==> config.mk <==
export PLATFORM = asap7
export DESIGN_NAME = dma_periph_requester
export DESIGN_NICKNAME = d
export VERILOG_FILES = /design/src/rtl/dma_periph_pkg.sv /design/src/rtl/dma_periph_fifo.sv /design/src/rtl/dma_periph_requester.sv
export SDC_FILE = /design/constraint.sdc
export NUM_CORES = 1
export LEC_CHECK = 0
export BUFFER_PORTS_ARGS = -buffer_cell BUFx2_ASAP7_75t_R
export CORE_ASPECT_RATIO = 0.7
export CORE_UTILIZATION = 45
export CORNER = TC
export CTS_CLUSTER_SIZE = 30
export DETAILED_ROUTE_END_ITERATION = 6
export PLACE_DENSITY_LB_ADDON = 0.3
export SLEW_MARGIN = 20
export SYNTH_ARGS = -nofsm -noshare
export SYNTH_HDL_FRONTEND = slang
export SYNTH_SLANG_ARGS = --single-unit
export TNS_END_PERCENT = 5
==> constraint.sdc <==
# times in ps, capacitances in fF
create_clock -name CLK -period 660 [get_ports CLK]
set_clock_uncertainty 15 [all_clocks]
set_input_delay 99 -clock CLK [delete_from_list [all_inputs] [get_ports CLK]]
set_output_delay 99 -clock CLK [all_outputs]
set_load 5 [all_outputs]
==> src/rtl/dma_periph_pkg.sv <==
// Shared types and defaults for the DMA peripheral requester.
package dma_periph_pkg;

  localparam int DATA_W_DEF     = 8;
  localparam int FIFO_DEPTH_DEF = 8;
  localparam int CNT_W_DEF      = 16;

  // Requester FSM states, visible on the debug port of the top.
  typedef enum logic [2:0] {
    IDLE   = 3'd0,
    REQ    = 3'd1,
    ACK    = 3'd2,
    STROBE = 3'd3,
    DONE   = 3'd4
  } state_t;

  // Transfer direction as seen from the device.
  typedef enum logic {
    DEV2MEM = 1'b0,
    MEM2DEV = 1'b1
  } dir_t;

endpackage

==> src/rtl/dma_periph_fifo.sv <==
// Small synchronous FIFO. The caller only raises push/pop when they are legal,
// including push on a full FIFO when a pop happens in the same cycle.
module dma_periph_fifo #(
  parameter int W         = 8,
  parameter int DEPTH     = 8,
  localparam int AW       = $clog2(DEPTH),
  localparam int LVL_W    = AW + 1
) (
  input  logic             clk,
  input  logic             rst_n,
  input  logic             push,
  input  logic [W-1:0]     wdata,
  input  logic             pop,
  output logic [W-1:0]     rdata,
  output logic             full,
  output logic             empty,
  output logic [LVL_W-1:0] level
);

  logic [W-1:0]  mem [DEPTH];
  logic [AW-1:0] wr_ptr;
  logic [AW-1:0] rd_ptr;

  // Storage write; contents need no reset because level gates every read.
  always_ff @(posedge clk) begin
    if (push) mem[wr_ptr] <= wdata;
  end

  // Pointers wrap naturally since DEPTH is a power of two.
  always_ff @(posedge clk or negedge rst_n) begin
    if (!rst_n) begin
      wr_ptr <= '0;
      rd_ptr <= '0;
      level  <= '0;
    end else begin
      if (push) wr_ptr <= wr_ptr + AW'(1);
      if (pop)  rd_ptr <= rd_ptr + AW'(1);
      level <= level + LVL_W'(push) - LVL_W'(pop);
    end
  end

  assign rdata = mem[rd_ptr];
  assign full  = (level == LVL_W'(DEPTH));
  assign empty = (level == '0);

endmodule

==> src/rtl/dma_periph_requester.sv <==
// Device end of an 8237A-style DMA channel: raises DREQ, answers DACK with
// IOR_N/IOW_N cycles, drives and senses EOP_N, and buffers data in a FIFO.
//
// Device-side handshake: a word moves when valid and ready are both high on a
// rising CLK edge; dev_wready = !full and dev_rvalid = !empty, data is stable
// while valid is high. The push side is only used when cfg_dir = DEV2MEM and
// the pop side only when cfg_dir = MEM2DEV.
module dma_periph_requester
  import dma_periph_pkg::*;
#(
  parameter int DATA_W     = DATA_W_DEF,
  parameter int FIFO_DEPTH = FIFO_DEPTH_DEF,
  parameter int CNT_W      = CNT_W_DEF,
  localparam int LVL_W     = $clog2(FIFO_DEPTH) + 1
) (
  input  logic              CLK,
  input  logic              RESET,
  input  logic              cfg_enable,
  input  logic              cfg_dir,
  input  logic              cfg_demand,
  input  logic [CNT_W-1:0]  cfg_len,
  input  logic [DATA_W-1:0] dev_wdata,
  input  logic              dev_wvalid,
  output logic              dev_wready,
  output logic [DATA_W-1:0] dev_rdata,
  output logic              dev_rvalid,
  input  logic              dev_rready,
  output logic              DREQ,
  input  logic              DACK,
  input  logic              IOR_N,
  input  logic              IOW_N,
  input  logic [DATA_W-1:0] DB_IN,
  output logic [DATA_W-1:0] DB_OUT,
  output logic              DB_OE,
  input  logic              EOP_N_IN,
  output logic              EOP_N_OUT,
  output logic              done,
  output logic              err,
  output state_t            dbg_state,
  output logic [CNT_W-1:0]  dbg_count,
  output logic [LVL_W-1:0]  dbg_level
);

  state_t             state;
  dir_t               dir;
  logic [CNT_W-1:0]   count;
  logic [DATA_W-1:0]  lat;
  logic               en_q;
  logic               eop_seen;
  logic               dreq_seen;

  logic               strb_n;
  logic               wrong_n;
  logic               in_xfer;
  logic               complete;
  logic               push_req;
  logic               pop_req;
  logic               push_eff;
  logic               pop_eff;
  logic               push_blocked;
  logic               xfer_done;
  logic               eop_now;
  logic               term;
  logic               ready_cur;
  logic               ready_post;
  logic               dreq_ok;
  logic               arm;
  logic               err_set;
  logic [LVL_W-1:0]   level;
  logic [LVL_W-1:0]   level_next;
  logic [DATA_W-1:0]  fifo_wdata;
  logic [DATA_W-1:0]  fifo_rdata;
  logic               full;
  logic               empty;

  assign dir     = dir_t'(cfg_dir);
  // The strobe that moves data in the armed direction, and the one that must not appear.
  assign strb_n  = (dir == MEM2DEV) ? IOW_N : IOR_N;
  assign wrong_n = (dir == MEM2DEV) ? IOR_N : IOW_N;
  assign in_xfer = (state == ACK) || (state == STROBE);

  // Completion edge: strobe was low last edge (we are in STROBE) and is now high.
  assign complete = (state == STROBE) && strb_n;

  // FIFO ends: DMA pops in DEV2MEM and pushes in MEM2DEV; device uses the other end.
  assign push_req = (dir == MEM2DEV) ? complete : dev_wvalid;
  assign pop_req  = (dir == DEV2MEM) ? complete : dev_rready;
  assign pop_eff  = pop_req && !empty;
  assign push_eff = push_req && (!full || pop_eff);

  // A DMA write into a full FIFO is refused and does not count as a transfer.
  assign push_blocked = (dir == MEM2DEV) && complete && !push_eff;
  assign xfer_done    = complete && !push_blocked;

  assign level_next = level + LVL_W'(push_eff) - LVL_W'(pop_eff);
  assign ready_cur  = (dir == MEM2DEV) ? !full : !empty;
  assign ready_post = (dir == MEM2DEV) ? (level_next != LVL_W'(FIFO_DEPTH))
                                       : (level_next != '0);

  // Demand mode keeps DREQ through DACK; single mode drops it while DACK is high.
  assign dreq_ok = cfg_enable && ready_post && (cfg_demand || !DACK);
  assign arm     = cfg_enable && !en_q;

  // Our own EOP pull-down is excluded so a wired-AND EOP line is not self-detected.
  assign eop_now = in_xfer && DACK && !EOP_N_IN && EOP_N_OUT;
  assign term    = (count == CNT_W'(1)) || eop_seen || eop_now;

  assign err_set = (!DACK && (!IOR_N || !IOW_N) && !dreq_seen)
                || (DACK && !wrong_n)
                || push_blocked;

  assign DB_OE     = in_xfer && (dir == DEV2MEM) && DACK && !IOR_N;
  assign DB_OUT    = fifo_rdata;
  assign EOP_N_OUT = !(in_xfer && DACK && !strb_n && (count == CNT_W'(1)));

  assign fifo_wdata = (dir == MEM2DEV) ? lat : dev_wdata;
  assign dev_wready = !full;
  assign dev_rvalid = !empty;
  assign dev_rdata  = fifo_rdata;

  assign dbg_state = state;
  assign dbg_count = count;
  assign dbg_level = level;

  dma_periph_fifo #(
    .W     (DATA_W),
    .DEPTH (FIFO_DEPTH)
  ) u_fifo (
    .clk   (CLK),
    .rst_n (RESET),
    .push  (push_eff),
    .wdata (fifo_wdata),
    .pop   (pop_eff),
    .rdata (fifo_rdata),
    .full  (full),
    .empty (empty),
    .level (level)
  );

  // Requester FSM with registered DREQ/done/err and the block counter.
  always_ff @(posedge CLK or negedge RESET) begin
    if (!RESET) begin
      state     <= IDLE;
      DREQ      <= 1'b0;
      done      <= 1'b0;
      err       <= 1'b0;
      count     <= '0;
      lat       <= '0;
      en_q      <= 1'b0;
      eop_seen  <= 1'b0;
      dreq_seen <= 1'b0;
    end else begin
      en_q <= cfg_enable;
      if (DREQ)             dreq_seen <= 1'b1;
      if (err_set)          err       <= 1'b1;
      if (DACK && !IOW_N)   lat       <= DB_IN;
      if (eop_now)          eop_seen  <= 1'b1;
      if (xfer_done)        count     <= count - CNT_W'(1);
      if (arm) begin
        count    <= cfg_len;
        done     <= 1'b0;
        eop_seen <= 1'b0;
      end
      DREQ <= dreq_ok;
      case (state)
        IDLE: begin
          if (cfg_enable && en_q && !done && ready_cur) state <= REQ;
          else                                          DREQ  <= 1'b0;
        end
        REQ: begin
          if (!cfg_enable) begin
            state <= IDLE;
            DREQ  <= 1'b0;
          end else if (DACK) begin
            state <= ACK;
          end
        end
        ACK: begin
          if (!DACK) begin
            if (cfg_enable && ready_post) state <= REQ;
            else begin
              state <= IDLE;
              DREQ  <= 1'b0;
            end
          end else if (!strb_n && wrong_n) begin
            state <= STROBE;
          end
        end
        STROBE: begin
          if (xfer_done) begin
            eop_seen <= 1'b0;
            if (term) begin
              state <= DONE;
              done  <= 1'b1;
              DREQ  <= 1'b0;
            end else begin
              state <= ACK;
            end
          end else if (push_blocked) begin
            state <= ACK;
          end
        end
        DONE: begin
          DREQ <= 1'b0;
          if (!cfg_enable) state <= IDLE;
        end
        default: begin
          state <= IDLE;
          DREQ  <= 1'b0;
        end
      endcase
    end
  end

endmodule
### After elaboration in Yosys (flattened, before gate mapping)

Memory sizes are Yosys's and may differ from the RTL's.
Cells that the tools add are included.

| storage, ports and cells | value |
|---|---|
| register bits after elaboration | 43 |
| memory bits (writable) | 64 |
| output and inout bits | 46 |
| word-level logic and storage cells | 120 |
| memories | 1 |

Memory list:

| memory | words | bits a word | read ports | clocked after Yosys merged registers in | wr ports | line | text |
|---|---|---|---|---|---|---|---|
| u_fifo.mem | 8 | 8 | 1 | 0 | 1 | dma_periph_fifo.sv:20 | `logic [W-1:0] mem [DEPTH];` |

| cells by class | value |
|---|---|
| add/subtract/negate cells | 5 |
| eq/ne operators | 12 |
| mux-type cells | 37 |
| bitwise logic cells | 1 |
| reductions and logical operators | 52 |

Operators by type and width:

| kind | number |
|---|---|
| two-way mux 16 bit | 2 |
| two-way mux 3 bit | 9 |
| logical AND 1 bit | 25 |
| two-way mux 1 bit | 23 |
| equality test 16 x 1 -> 1 bit (second input constant) | 1 |
| subtractor 16 x 1 -> 16 bit (second input constant) | 1 |
| case mux 3 bit (5 select lines) | 1 |
| logical NOT 1 bit | 14 |
| logical OR 1 bit | 8 |
| two-way mux 8 bit | 1 |
| adder 3 x 1 -> 3 bit (second input constant) | 2 |
| equality test 3 x 2 -> 1 bit (second input constant) | 2 |
| != test 3 bit (second input constant) | 2 |
| AND reduction 5 bit | 1 |
| adder 4 x 1 -> 4 bit | 1 |
| equality test 4 bit (second input constant) | 1 |
| logical NOT 4 bit | 1 |
| != test 2 bit (second input constant) | 2 |
| != test 4 bit (second input constant) | 1 |
| case mux 1 bit (4 select lines) | 1 |
| nonzero test 4 bit | 1 |
| subtractor 4 x 1 -> 4 bit | 1 |
| equality test 3 x 1 -> 1 bit (second input constant) | 1 |
| equality test 3 bit (second input constant) | 1 |
| other kinds (4) | 4 |

### Longest topological paths before layout

Gate-level depths: netlist (run 1).

| logic depth | value |
|---|---|
| word-level depth | 15 |
| depth in mapped cells | 11 |
| depth with buffers taken out | 10 |

### By module

A second synthesis (run 1) with hierarchy kept.

| second synthesis, totals | value |
|---|---|
| cell total of the unflattened synthesis | 642 |
| area, all modules | 85.220 µm² |

By module, submodules not included:

| module | times used | cells each | area an instance (µm²) | sequential area each (µm²) |
|---|---|---|---|---|
| dma_periph_fifo | 1 | 382 | 51.890 | 22.453 |
| dma_periph_requester | 1 | 260 | 33.330 | 12.510 |

### Least setup slack after synthesis (run 1)

Ideal clock, no wire load.

| path | value |
|---|---|
| path kind | register to register |
| from | register u_fifo.level[0] |
| to | register state[0] (netlist: dbg_state[0]) |
| setup time | 8.4 ps |
| arrival | 396.9 ps |
| data required time | 636.6 ps |
| slack | 239.7 ps |
| cell stages (with the launch flop) | 11 |
| buffers on the path | 0 |
| clock period less this slack | 420.3 ps |
| cells stage by stage | DFFASRHQNx1 AND3x4 NAND2x2 OA211x2 XNOR2x2 NAND2x1 FAx1 XNOR2x2 XNOR2x2 OR5x1 AO22x2 |

| between the ends | value |
|---|---|
| longest elaborated chain between the ends | 13 |

RTL lines:

| item | line | text |
|---|---|---|
| start: declaration | dma_periph_fifo.sv:17 | `output logic [LVL_W-1:0] level` |
| start signal: assignment | dma_periph_fifo.sv:38 | `level <= level + LVL_W'(push) - LVL_W'(pop);` |
| logical NOT 4 bit * | dma_periph_fifo.sv:44 | `assign empty = (level == '0);` |
| logical NOT 1 bit * | - |  |
| net dev_rvalid | dma_periph_requester.sv:26 | `output logic dev_rvalid,` |
| logical AND 1 bit * | dma_periph_requester.sv:88 | `assign pop_eff = pop_req && !empty;` |
| logical OR 1 bit | dma_periph_requester.sv:89 | `assign push_eff = push_req && (!full \|\| pop_eff);` |
| logical AND 1 bit | dma_periph_requester.sv:89 |  |
| adder 4 x 1 -> 4 bit | dma_periph_requester.sv:95 | `assign level_next = level + LVL_W'(push_eff) - LVL_W'(pop_eff);` |
| subtractor 4 x 1 -> 4 bit * | dma_periph_requester.sv:95 |  |
| net level_next[2] | dma_periph_requester.sv:70 | `logic [LVL_W-1:0] level_next;` |
| != test 4 bit / nonzero test 4 bit (equally long branches) | dma_periph_requester.sv:97, dma_periph_requester.sv:98 |  |
| two-way mux 1 bit * | dma_periph_requester.sv:97 | `assign ready_post = (dir == MEM2DEV) ? (level_next != LVL_W'(FIFO_DEPTH))` |
| logical AND 1 bit * | dma_periph_requester.sv:180 | `if (cfg_enable && ready_post) state <= REQ;` |
| two-way mux 1 bit * | dma_periph_requester.sv:180 |  |
| two-way mux 3 bit * | dma_periph_requester.sv:179 | `if (!DACK) begin` |
| case mux 3 bit (5 select lines) * | dma_periph_requester.sv:165 | `case (state)` |
| end signal: assignment | dma_periph_requester.sv:167 | `if (cfg_enable && en_q && !done && ready_cur) state <= REQ;` |
| end signal: assignment | dma_periph_requester.sv:180 |  |
| end signal: assignment | dma_periph_requester.sv:182 | `state <= IDLE;` |
| end: declaration | dma_periph_requester.sv:44 | `state_t state;` |

Mark *: on every way through the listed nets, which the timed path passes. The rest lies on a longest branch.
A chain may end at the register's enable or synchronous reset.

### Worst setup path after layout (run 1)

| path | value |
|---|---|
| from | register u_fifo.rd_ptr[1] |
| to | output DB_OUT[5] |

| between the ends | value |
|---|---|
| longest elaborated chain between the ends | 1 |

RTL lines:

| item | line | text |
|---|---|---|
| start: declaration | dma_periph_fifo.sv:22 | `logic [AW-1:0] rd_ptr;` |
| start signal: assignment | dma_periph_fifo.sv:37 | `if (pop) rd_ptr <= rd_ptr + AW'(1);` |
| memory (8 x 8 bit) | - |  |
| end: declaration | dma_periph_requester.sv:33 | `output logic [DATA_W-1:0] DB_OUT,` |

Every way passes these cells.

==> flow_summary.toml, run 1 <==
[clock_tree]
cts-htree-levels = 3
root_buffer = "BUFx4"
cts_tree = "done"
clk_latency_ps = 69
cts_buffer_depth = 2
hold_buffers = 0
clkTransAtPathRegs_ps = 34
cts_sinks = 107
cts_resized = 0
cts_setup_buffers = 0
numCtsBuffers = 9

[power]
p_per_area_mw_per_mm2 = 11000
leakagePower_nw = 71.1
max-vdd-ir-drop_uv = 5190
power_mw = 1.05

[timing]
max-slew-margin-rel_pct = 36.6
setup_violations = 0
finalHoldViolCount = 0
post-route-period-util_pct = 82.2
holdWs_ps = 31.1
rsz0062_at_grt = "no"
fin_setup_tns_ps = 0
setup_ws_ps = 117
max_freq_ghz = 1.84
post-route-min-period_ps = 543
maxSlewViolCount = 0
worstMarginPinSlew_ps = 203

[setup_path]
path_class = "flop to output pin"
cpLargestDelayFamily = "buffers and inverters"
crit_slowest_cell = "INVx1"
path_cells = "BUFx3 > INVx1 > OA211x2 > OR3x1 > OA21x2 > BUFx2"
critPathCaptureType = "output pin"
r2r_setup_slack_ps = 198
r2r-end = "dbg_state[0]"
arrival_ps = 429
cp.required_ps = 546
rr_worst_depth = 10
r2r-start = "u_fifo.level[0]"
critPathLaunchType = "flop"
critPathMaxFanout = 37
cp_slowest_stage_delay_ps = 86
crit_buf_inv = 3

[die]
fp.coreArea_sq_um = 187
die-area_sq_um = 252
io_pins = 89
chipHeight_microns = 13.6
die_w_microns = 18.6
initial_utilization_pct = 46.1
core.rowCount = 42

[global_route]
grt_pass1_wl_microns = 2780
grt-ovfl-total = 0
grt_max_degree = 44
grtUsageTotal_pct = 8.63
grt_pass1_vias = 5524

[drt]
drt_iter0_drc = 154
vias_per_cell = 7.23
antenna_left = 0
drt_wl_total_microns = 1770
wl_per_cell_microns = 2.10
dr.pass1.iters = 4
vias = 6101
drc = 0

[finish]
area_delta_synth_final_pct = 9.82
fin_nets = 799
drive_gt1_share_pct = 37.4
fillCellCount = 984
diodes = 0
instances_no_fill = 844

[min_path]
worstHoldEndpoint = "lat[0]"
worstHoldStart = "DB_IN[0]"
min_path_cells = 2
hp-class = "primary input to flop"

[placed_design]
pre_cts_slack_ps = 163
dp.cells = 828
gp_congestion = 0.588
place.port_buffers = 88
dp_hpwl_microns = 1290

[synthesis]
ys_warn_count = 1
netlist_area_sq_um = 86.4
seq_area_frac_synth_pct = 40.5
synth.distinct_cells = 42
synth-seq-cells = 107
async_flop_share_pct = 40.2
synth_cells = 662
synth_flop_cell = "DFFHQNx1"
postSynthAreaPerCell_sq_um = 0.131

[run_status]
status = "finished, final reports clean"

[flow_run]
drv_cap = 0
## synthesized netlist by cell type (2+ instances only)
cell type / instances / area [sq um]
AND3x1: 37 / 3.24
DFFASRHQNx1: 43 / 16.3
AND2x2: 37 / 3.24
AO21x1: 37 / 3.24
OR4x2: 2 / 0.233
OA211x2: 27 / 3.15
AOI21x1: 27 / 3.15
OR2x2: 9 / 0.787
AND4x1: 7 / 0.714
AND5x1: 5 / 0.583
OA21x2: 65 / 6.63
INVx2: 2 / 0.117
NAND2x1: 86 / 7.52
XNOR2x2: 24 / 3.85
OAI21x1: 15 / 1.75
OR5x1: 3 / 0.350
INVx5: 2 / 0.204
BUFx6f: 3 / 0.437
OR3x1: 14 / 1.22
AO221x1: 3 / 0.437
BUFx4f: 2 / 0.233
INVx1: 73 / 3.19
NOR2x1: 12 / 1.05
OR4x1: 3 / 0.306
DFFHQNx1: 64 / 18.7
BUFx2: 44 / 3.21
## area by class of cell
class,instances,area (sq um),share of cell area (%)
clock buffers,9,0.919,0.968
clock inverters,7,1.15,1.21
flip-flops and latches,107,35.0,36.8
inverters,78,3.59,3.78
tie cells,43,1.88,1.98
multi-input cells,425,43.3,45.6
repair buffers,91,6.68,7.04
well taps,84,2.45,2.58
## cells by family after synthesis
group / Yosys count / synth area share [%]
flops: 107 / 40.5
buf+inv: 129 / 9.42
compound gates: 178 / 21.9
xor+xnor: 25 / 4.64
other cells: 1 / 0.0506
fa+ha+maj: 1 / 0.236
simple gates: 221 / 23.3
## registers in the layout, summed over array words and instances, names as in the netlist
name and cells:
u_fifo.wr_ptr 3, u_fifo.rd_ptr 3, done 1, err 1, lat 8, en_q 1, DREQ 1, dreq_seen 1
u_fifo.mem 64, dbg_count 16, u_fifo.level 4, dbg_state 3, eop_seen 1
## worst max-delay path by stage
stage,startpoint,to,depth (start not counted)
after floorplan,u_fifo.level[0],dbg_state[0],10
after global placement,cfg_dir,dbg_state[0],11
after detailed placement,cfg_dir,dbg_state[0],11
after CTS,u_fifo.rd_ptr[1],DB_OUT[5],6
after global routing,u_fifo.rd_ptr[1],DB_OUT[6],6
final,u_fifo.rd_ptr[1],DB_OUT[5],6
## through the flow
stage / instance area, sq um / util (%)
detailed placement: 92.8 / 49.5
global placement: 92.8 / 49.5
floorplan: 88.2 / -
global route: 94.9 / 50.6
CTS: 94.9 / 50.6
finish: 94.9 / 50.6
## layer usage
layer | vias to the layer above | routed length (microns) | track usage [%]
M6 | 0 | 0 | 0
M5 | 0 | 57 | 2.20
M4 | 69 | 160 | 2.64
M1 | 2319 | - | -
M2 | 3379 | 745 | 21.6
M7 | - | 0 | 0
M3 | 334 | 809 | 15.9
## placed cells by master, fill, tap and decap left out, types with 27 or more instances in the layout
cell type    instances
OA211x2             27
DFFHQNx1            64
AO21x1              37
AND2x2              37
OA21x2              65
TIEHIx1             43
AOI21x1             27
AND3x1              37
NAND2x1             86
INVx1               73
DFFASRHQNx1         43
BUFx2               88
## where the power goes
part	switching, mW	internal [mW]	total (mW)
combinational	0.294	0.260	0.554
clock	0.0724	0.0323	0.105
sequential	0.0707	0.319	0.389
total	0.437	0.611	1.05
Power figures use the tool's default switching activity.
==> run 2: changes to the inputs <==
--- a/config.mk
+++ b/config.mk
@@ -5,6 +5,7 @@
 export SDC_FILE = /design/constraint.sdc
 export NUM_CORES = 1
 export LEC_CHECK = 0
+export ABC_AREA = 1
 export BUFFER_PORTS_ARGS = -buffer_cell BUFx2_ASAP7_75t_R
 export CORE_ASPECT_RATIO = 0.7
 export CORE_UTILIZATION = 45
==> constraint.sdc (replaced) <==
# times in ps, capacitances in fF
create_clock -name CLK -period 550 [get_ports CLK]
set_clock_uncertainty 15 [all_clocks]
set_input_delay 82.5 -clock CLK [delete_from_list [all_inputs] [get_ports CLK]]
set_output_delay 82.5 -clock CLK [all_outputs]
set_load 5 [all_outputs]
==> run 2 against run 1 <==
  * Sequential power rose by 24%
  * Critical endpoint is now dev_rdata[4]
  * Sequential share of layout area rose by 0.20 points
  * Clock power rose by 39%
  * Highest routed layer unchanged
  * Non-clock buffer count rose by 3
  * Total power rose by 30%
==> flow_summary.toml, run 2 <==
[run_status]
status = "finished, final reports clean"

[timing]
max-slew-margin-rel_pct = 33.6
post-route-period-util_pct = 87.6
rsz0062_at_grt = "no"
fin_setup_tns_ps = 0
post-route-min-period_ps = 482
setup_violations = 0
maxSlewViolCount = 0
holdWs_ps = 11.5
finalHoldViolCount = 0
max_freq_ghz = 2.07
setup_ws_ps = 67.9
worstMarginPinSlew_ps = 213

[setup_path]
r2r-start = "dbg_state[2]"
arrival_ps = 385
crit_slowest_cell = "DFFASRHQNx1"
cp_slowest_stage_delay_ps = 80
critPathLaunchType = "flop"
r2r_setup_slack_ps = 118
r2r-end = "u_fifo.mem[3][7]"
cp.required_ps = 453
crit_top_cell = "AO21x1"
path_class = "flop to output pin"
critPathMaxFanout = 18
rr_worst_depth = 8
critPathCaptureType = "output pin"
cpLargestDelayFamily = "compound AO/OA/AOI/OAI gates"
path_cells = "INVx1 > AO21x1 > AO21x1 > OA211x2 > NAND2x1 > OA21x2 > BUFx2"
crit_buf_inv = 2

[finish]
fin_nets = 784
fillCellCount = 942
top_register = "u_fifo.mem"
drive_gt1_share_pct = 33.6
largest_register_ffs = 64
area_delta_synth_final_pct = 12.6
mostFrequentLayoutCells = "OA21x2, NAND2x1, BUFx2"
diodes = 0
utilization_pct = 52.4
layout_commonest_cell = "OA21x2"

[synthesis]
synthTopCellsByCount = "OA21x2, NAND2x1, INVx1"
synth_comb_area_leader = "compound AO/OA/AOI/OAI gates"
synth-seq-cells = 107
synthAdderAreaFrac_pct = 0.244
netlist_area_sq_um = 83.8
ys_warn_count = 1
synthXorXnorAreaFrac_pct = 2.49
synthTopCellsByArea = "DFFHQNx1, DFFASRHQNx1, OA21x2"
yosysTopAreaCell = "DFFHQNx1"
synth_top_area_share_pct = 22.3
synth_cells = 630
synth.most_common_cell = "OA21x2"
synth.distinct_cells = 40
yosys.area_share.simple_pct = 20.8
seq_area_frac_synth_pct = 41.7
synth_flop_cell = "DFFHQNx1"
postSynthAreaPerCell_sq_um = 0.133
synth-compound-area-share_pct = 26.9
async_flop_share_pct = 40.2

[drt]
dr.pass1.iters = 3
vias_per_cell = 7.27
antenna_left = 0
vias = 6009
drt_iter0_drc = 95
drc = 0
drt_wl_total_microns = 1740
wl_per_cell_microns = 2.11

[global_route]
grt_util_m2_pct = 21.5
grtUsagem4_pct = 2.58
grt_pass1_vias = 5657
grtUsageTotal_pct = 8.76
grt-busiest-layer = "M2"
grt_max_degree = 44
m3_usage_pct = 16.4
grt-ovfl-total = 0
grt_pass1_wl_microns = 2810

[die]
core.rowCount = 41
fp.coreArea_sq_um = 180
io_pins = 89
die_w_microns = 18.3
initial_utilization_pct = 46.6
chipHeight_microns = 13.4
die-area_sq_um = 246

[clock_tree]
cts_sinks = 107
numCtsBuffers = 9
root_buffer = "BUFx4"
cts-htree-levels = 3
clkTransAtPathRegs_ps = 34
cts_resized = 0
cts_buffer_depth = 2
cts_tree = "done"
cts_setup_buffers = 0
clk_latency_ps = 70

[flow_run]
drv_cap = 0

[min_path]
min_path_cells = 3
worstHoldEndpoint = "dbg_count[9]"
hp-class = "primary input to flop"
worstHoldStart = "cfg_len[9]"

[placed_design]
place.port_buffers = 88
gp_congestion = 0.594
dp_hpwl_microns = 1300
pre_cts_slack_ps = 70.7

[power]
p_per_area_mw_per_mm2 = 14400
leakagePower_nw = 67.9
max-vdd-ir-drop_uv = 7930
run 2: changes by cell type after synthesis, sizes merged, moves of 9 or more:
cell   previous run  this run
OR2              10         0
AOI22             0        10
AND2             37        10
XOR2              1        10
XNOR2            24         3
AND3             38        21
OA21             65        93
AO21             37        62
OA211            27         4
AOI21            27        17
NOR2             12        26
BUF              51        37
run 2: cell type report:
cell class              count  area (sq um)  share of cell area (%)
clock buffers              10          1.36                    1.44
clock inverters             6          1.11                    1.17
inverters                  76          3.50                    3.71
multi-input cells         409          42.2                    44.8
flip-flops and latches    107          35.0                    37.1
well taps                  82          2.39                    2.53
tie cells                  43          1.88                    1.99
repair buffers             94          6.93                    7.34
run 2: timing repair:
item                       4_1_cts  5_1_grt
setup endpoints to repair        0        0
hold buffers                     0        1
hold endpoints to repair         0        1
run 2: through the flow:
step / cells / cell area, sq um / total power, mW
after global placement: 810 / 91.8 / 1.22
final: 827 / 94.4 / 1.36
after CTS: 826 / 94.3 / 1.37
after global routing: 827 / 94.4 / 1.41
after floorplan: 672 / 85.6 / 1.11
after detailed placement: 810 / 91.8 / 1.22
run 2: worst min-delay path, cell delays in order:
cell and delay, ps:
BUFx2 15, INVx1 9, AOI22x1 10
run 2: worst max path at each step:
stage	from	end	slack, ps	depth (start not counted)
global placement	cfg_dir	u_fifo.mem[3][5]	82	12
floorplan	IOR_N	dbg_state[0]	151	14
detailed placement	cfg_dir	u_fifo.mem[3][7]	71	12
finish	u_fifo.rd_ptr[1]	dev_rdata[4]	68	7
CTS	u_fifo.rd_ptr[1]	dev_rdata[4]	66	7
global route	u_fifo.rd_ptr[0]	dev_rdata[3]	50	7
run 2: cells by family after synthesis:
kind of cell,count (synthesis)
AOI/OAI and AO/OA,211
xor gates and xnor gates,13
adders and majority gates,1
buffers and inverters,113
DFF,107
other,1
and+or+nand+nor,184
run 2: per-layer routing:
layer | vias to the layer above | share of wire [%] | wire (microns)
M1 | 2265 | - | -
M2 | 3329 | 42 | 735
M3 | 340 | 46 | 797
M4 | 75 | 8.1 | 141
M5 | 0 | 3.8 | 66
M6 | 0 | 0 | 0
M7 | - | 0 | 0
run 2: power breakdown:
group          total, mW  switching (mW)  leakage, nW  internal [mW]
registers          0.484          0.0906         22.2          0.393
logic              0.732           0.400         43.0          0.332
clock network      0.146          0.0893         2.76         0.0565
total               1.36           0.580         67.9          0.782
==> run 3: changes to the inputs <==
--- a/config.mk
+++ b/config.mk
@@ -8,7 +8,7 @@
 export ABC_AREA = 1
 export BUFFER_PORTS_ARGS = -buffer_cell BUFx2_ASAP7_75t_R
 export CORE_ASPECT_RATIO = 0.7
-export CORE_UTILIZATION = 45
+export CORE_UTILIZATION = 35
 export CORNER = TC
 export CTS_CLUSTER_SIZE = 30
 export DETAILED_ROUTE_END_ITERATION = 6
==> run 3 against run 2 <==
  * Register-to-register slack worse by 3 ps
  * Sequential share of layout area shrank 0.24 points
  * Total power barely moved
==> flow_summary.toml, run 3 (same netlist as run 2, synthesis figures left out) <==
[run_status]
status = "finished, final reports clean"

[setup_path]
cp_slowest_stage_delay_ps = 87
path_class = "flop to output pin"
critPathLaunch = "u_fifo.rd_ptr[0]"
critPathCaptureType = "output pin"
path_cells = "INVx1 > NOR2x1 > INVx1 > OA21x2 > OA21x2 > AOI22x1 > BUFx2"
arrival_ps = 383
r2r-end = "u_fifo.mem[3][7]"
r2r_setup_slack_ps = 115
critPathMaxFanout = 9
rr_worst_depth = 8
cp.required_ps = 453
critPathLaunchType = "flop"
r2r-start = "dbg_state[2]"
crit_slowest_cell = "DFFASRHQNx1"

[global_route]
grtUsageTotal_pct = 7.16
grt_pass1_wl_microns = 2740
grt-ovfl-total = 0
grt_pass1_vias = 5228
grt_max_degree = 44

[drt]
drc = 0
dr.pass1.iters = 3
wl_per_cell_microns = 2.11
drt_iter0_drc = 125
drt_wl_total_microns = 1780
antenna_left = 0
top_layer = "M5"
wl_m4_microns = 151
wl_m3_microns = 763
vias = 5935
vias_per_cell = 7.07
drt-m2-wl_microns = 797

[timing]
worstMarginPinSlew_ps = 217
post-route-period-util_pct = 87.3
post-route-min-period_ps = 480
max-slew-margin-rel_pct = 32.0
rsz0062_at_grt = "no"
finalHoldViolCount = 0
setup_violations = 0
fin_setup_tns_ps = 0
max_freq_ghz = 2.08
maxSlewViolCount = 0

[clock_tree]
cts-htree-levels = 3
clk_latency_ps = 71
clkTransAtPathRegs_ps = 34
cts_sinks = 107
cts_tree = "done"
root_buffer = "BUFx4"
numCtsBuffers = 9
cts_buffer_depth = 2
cts_resized = 0

[die]
die-area_sq_um = 306
fp.coreArea_sq_um = 234
initial_utilization_pct = 35.9
chipHeight_microns = 14.9
die_w_microns = 20.5
io_pins = 89
core.rowCount = 47

[power]
max-vdd-ir-drop_uv = 2950
swShare_pct = 42.5
clock_power_share_pct = 10.8
p_per_area_mw_per_mm2 = 14300
switchingPower_mw = 0.579
internal_power_mw = 0.783
power_mw = 1.36
leakagePower_nw = 68.0
comb_power_share_pct = 53.8
pwr-share-seq_pct = 35.4

[placed_design]
place_area_sq_um = 92.3
dp_hpwl_microns = 1310
place.port_buffers = 88
gp_congestion = 0.570
dp.cells = 823

[finish]
utilization_pct = 40.7
area_delta_synth_final_pct = 13.4
mostFrequentLayoutCells = "OA21x2, NAND2x1, BUFx2"
largest_register_ffs = 64
diodes = 0
fin_nets = 785
instances_no_fill = 840
drive_gt1_share_pct = 33.6
top_register = "u_fifo.mem"
final_cell_area_sq_um = 95.0
layout_commonest_cell = "OA21x2"

[min_path]
worstHoldStart = "cfg_len[13]"
worstHoldEndpoint = "dbg_count[13]"
hp-class = "primary input to flop"
min_path_cells = 3

[flow_run]
drv_cap = 0
==> run 3: changes by cell type in the layout (fill, tap and decap cells not counted), sizes merged <==
cell and delta:
BUF +1, INV -1, CKINVDC +1
==> run 3: what timing repair did <==
action / in CTS / in global routing
hold buffers: 0 / 1
setup buffers: 0 / 0
hold endpoints to repair: 0 / 1
==> run 3: routing by layer <==
metal | track usage, % | vias to the layer above
M7 | 0 | -
M6 | 0 | 0
M5 | 2.24 | 0
M4 | 2.48 | 74
M3 | 12.3 | 333
M2 | 18.4 | 3260
M1 | - | 2268
==> run 3: worst max-delay path by stage <==
| stage | end | slack [ps] | depth (start not counted) |
|---|---|---|---|
| floorplan | dbg_state[0] | 151 | 14 |
| global placement | u_fifo.mem[3][7] | 58 | 10 |
| detailed placement | u_fifo.mem[3][7] | 52 | 10 |
| CTS | DB_OUT[0] | 66 | 7 |
| global route | dev_rdata[0] | 48 | 7 |
| finish | dev_rdata[0] | 70 | 7 |
==> run 3: stage by stage <==
step | hold slack (ps) | setup WS, ps
floorplan | 36.8 | 151
global placement | 42.1 | 58.2
detailed placement | 40.9 | 52.3
CTS | 0.429 | 66.1
global route | 4.42 | 47.8
finish | 11.9 | 69.9
==> run 3: final cells by class <==
type / count / area [sq um]
Inverter: 76 / 3.50
Clock inverter: 6 / 1.30
Timing Repair Buffer: 95 / 7.01
Fill cell: 1191 / 139
Tie cell: 43 / 1.88
Tap cell: 94 / 2.74
Clock buffer: 10 / 1.36
Multi-Input combinational cell: 409 / 42.2
Sequential cell: 107 / 35.0
==> run 3: critical path, delay by kind of cell (launching register included) <==
kind / cells / cell delay (ps)
buffers and inverters: 3 / 114
AOI/OAI and AO/OA: 3 / 67
DFF: 1 / 87
and+or+nand+nor: 1 / 41
==> run 3: power groups by stage <==
stage | combinational (mW) | clock (mW) | sequential [mW]
after detailed placement | 0.735 | 0 | 0.492
after global placement | 0.732 | 0 | 0.494
after CTS | 0.737 | 0.150 | 0.483
final | 0.733 | 0.147 | 0.483
after global routing | 0.767 | 0.155 | 0.489
after floorplan | 0.643 | 0 | 0.472
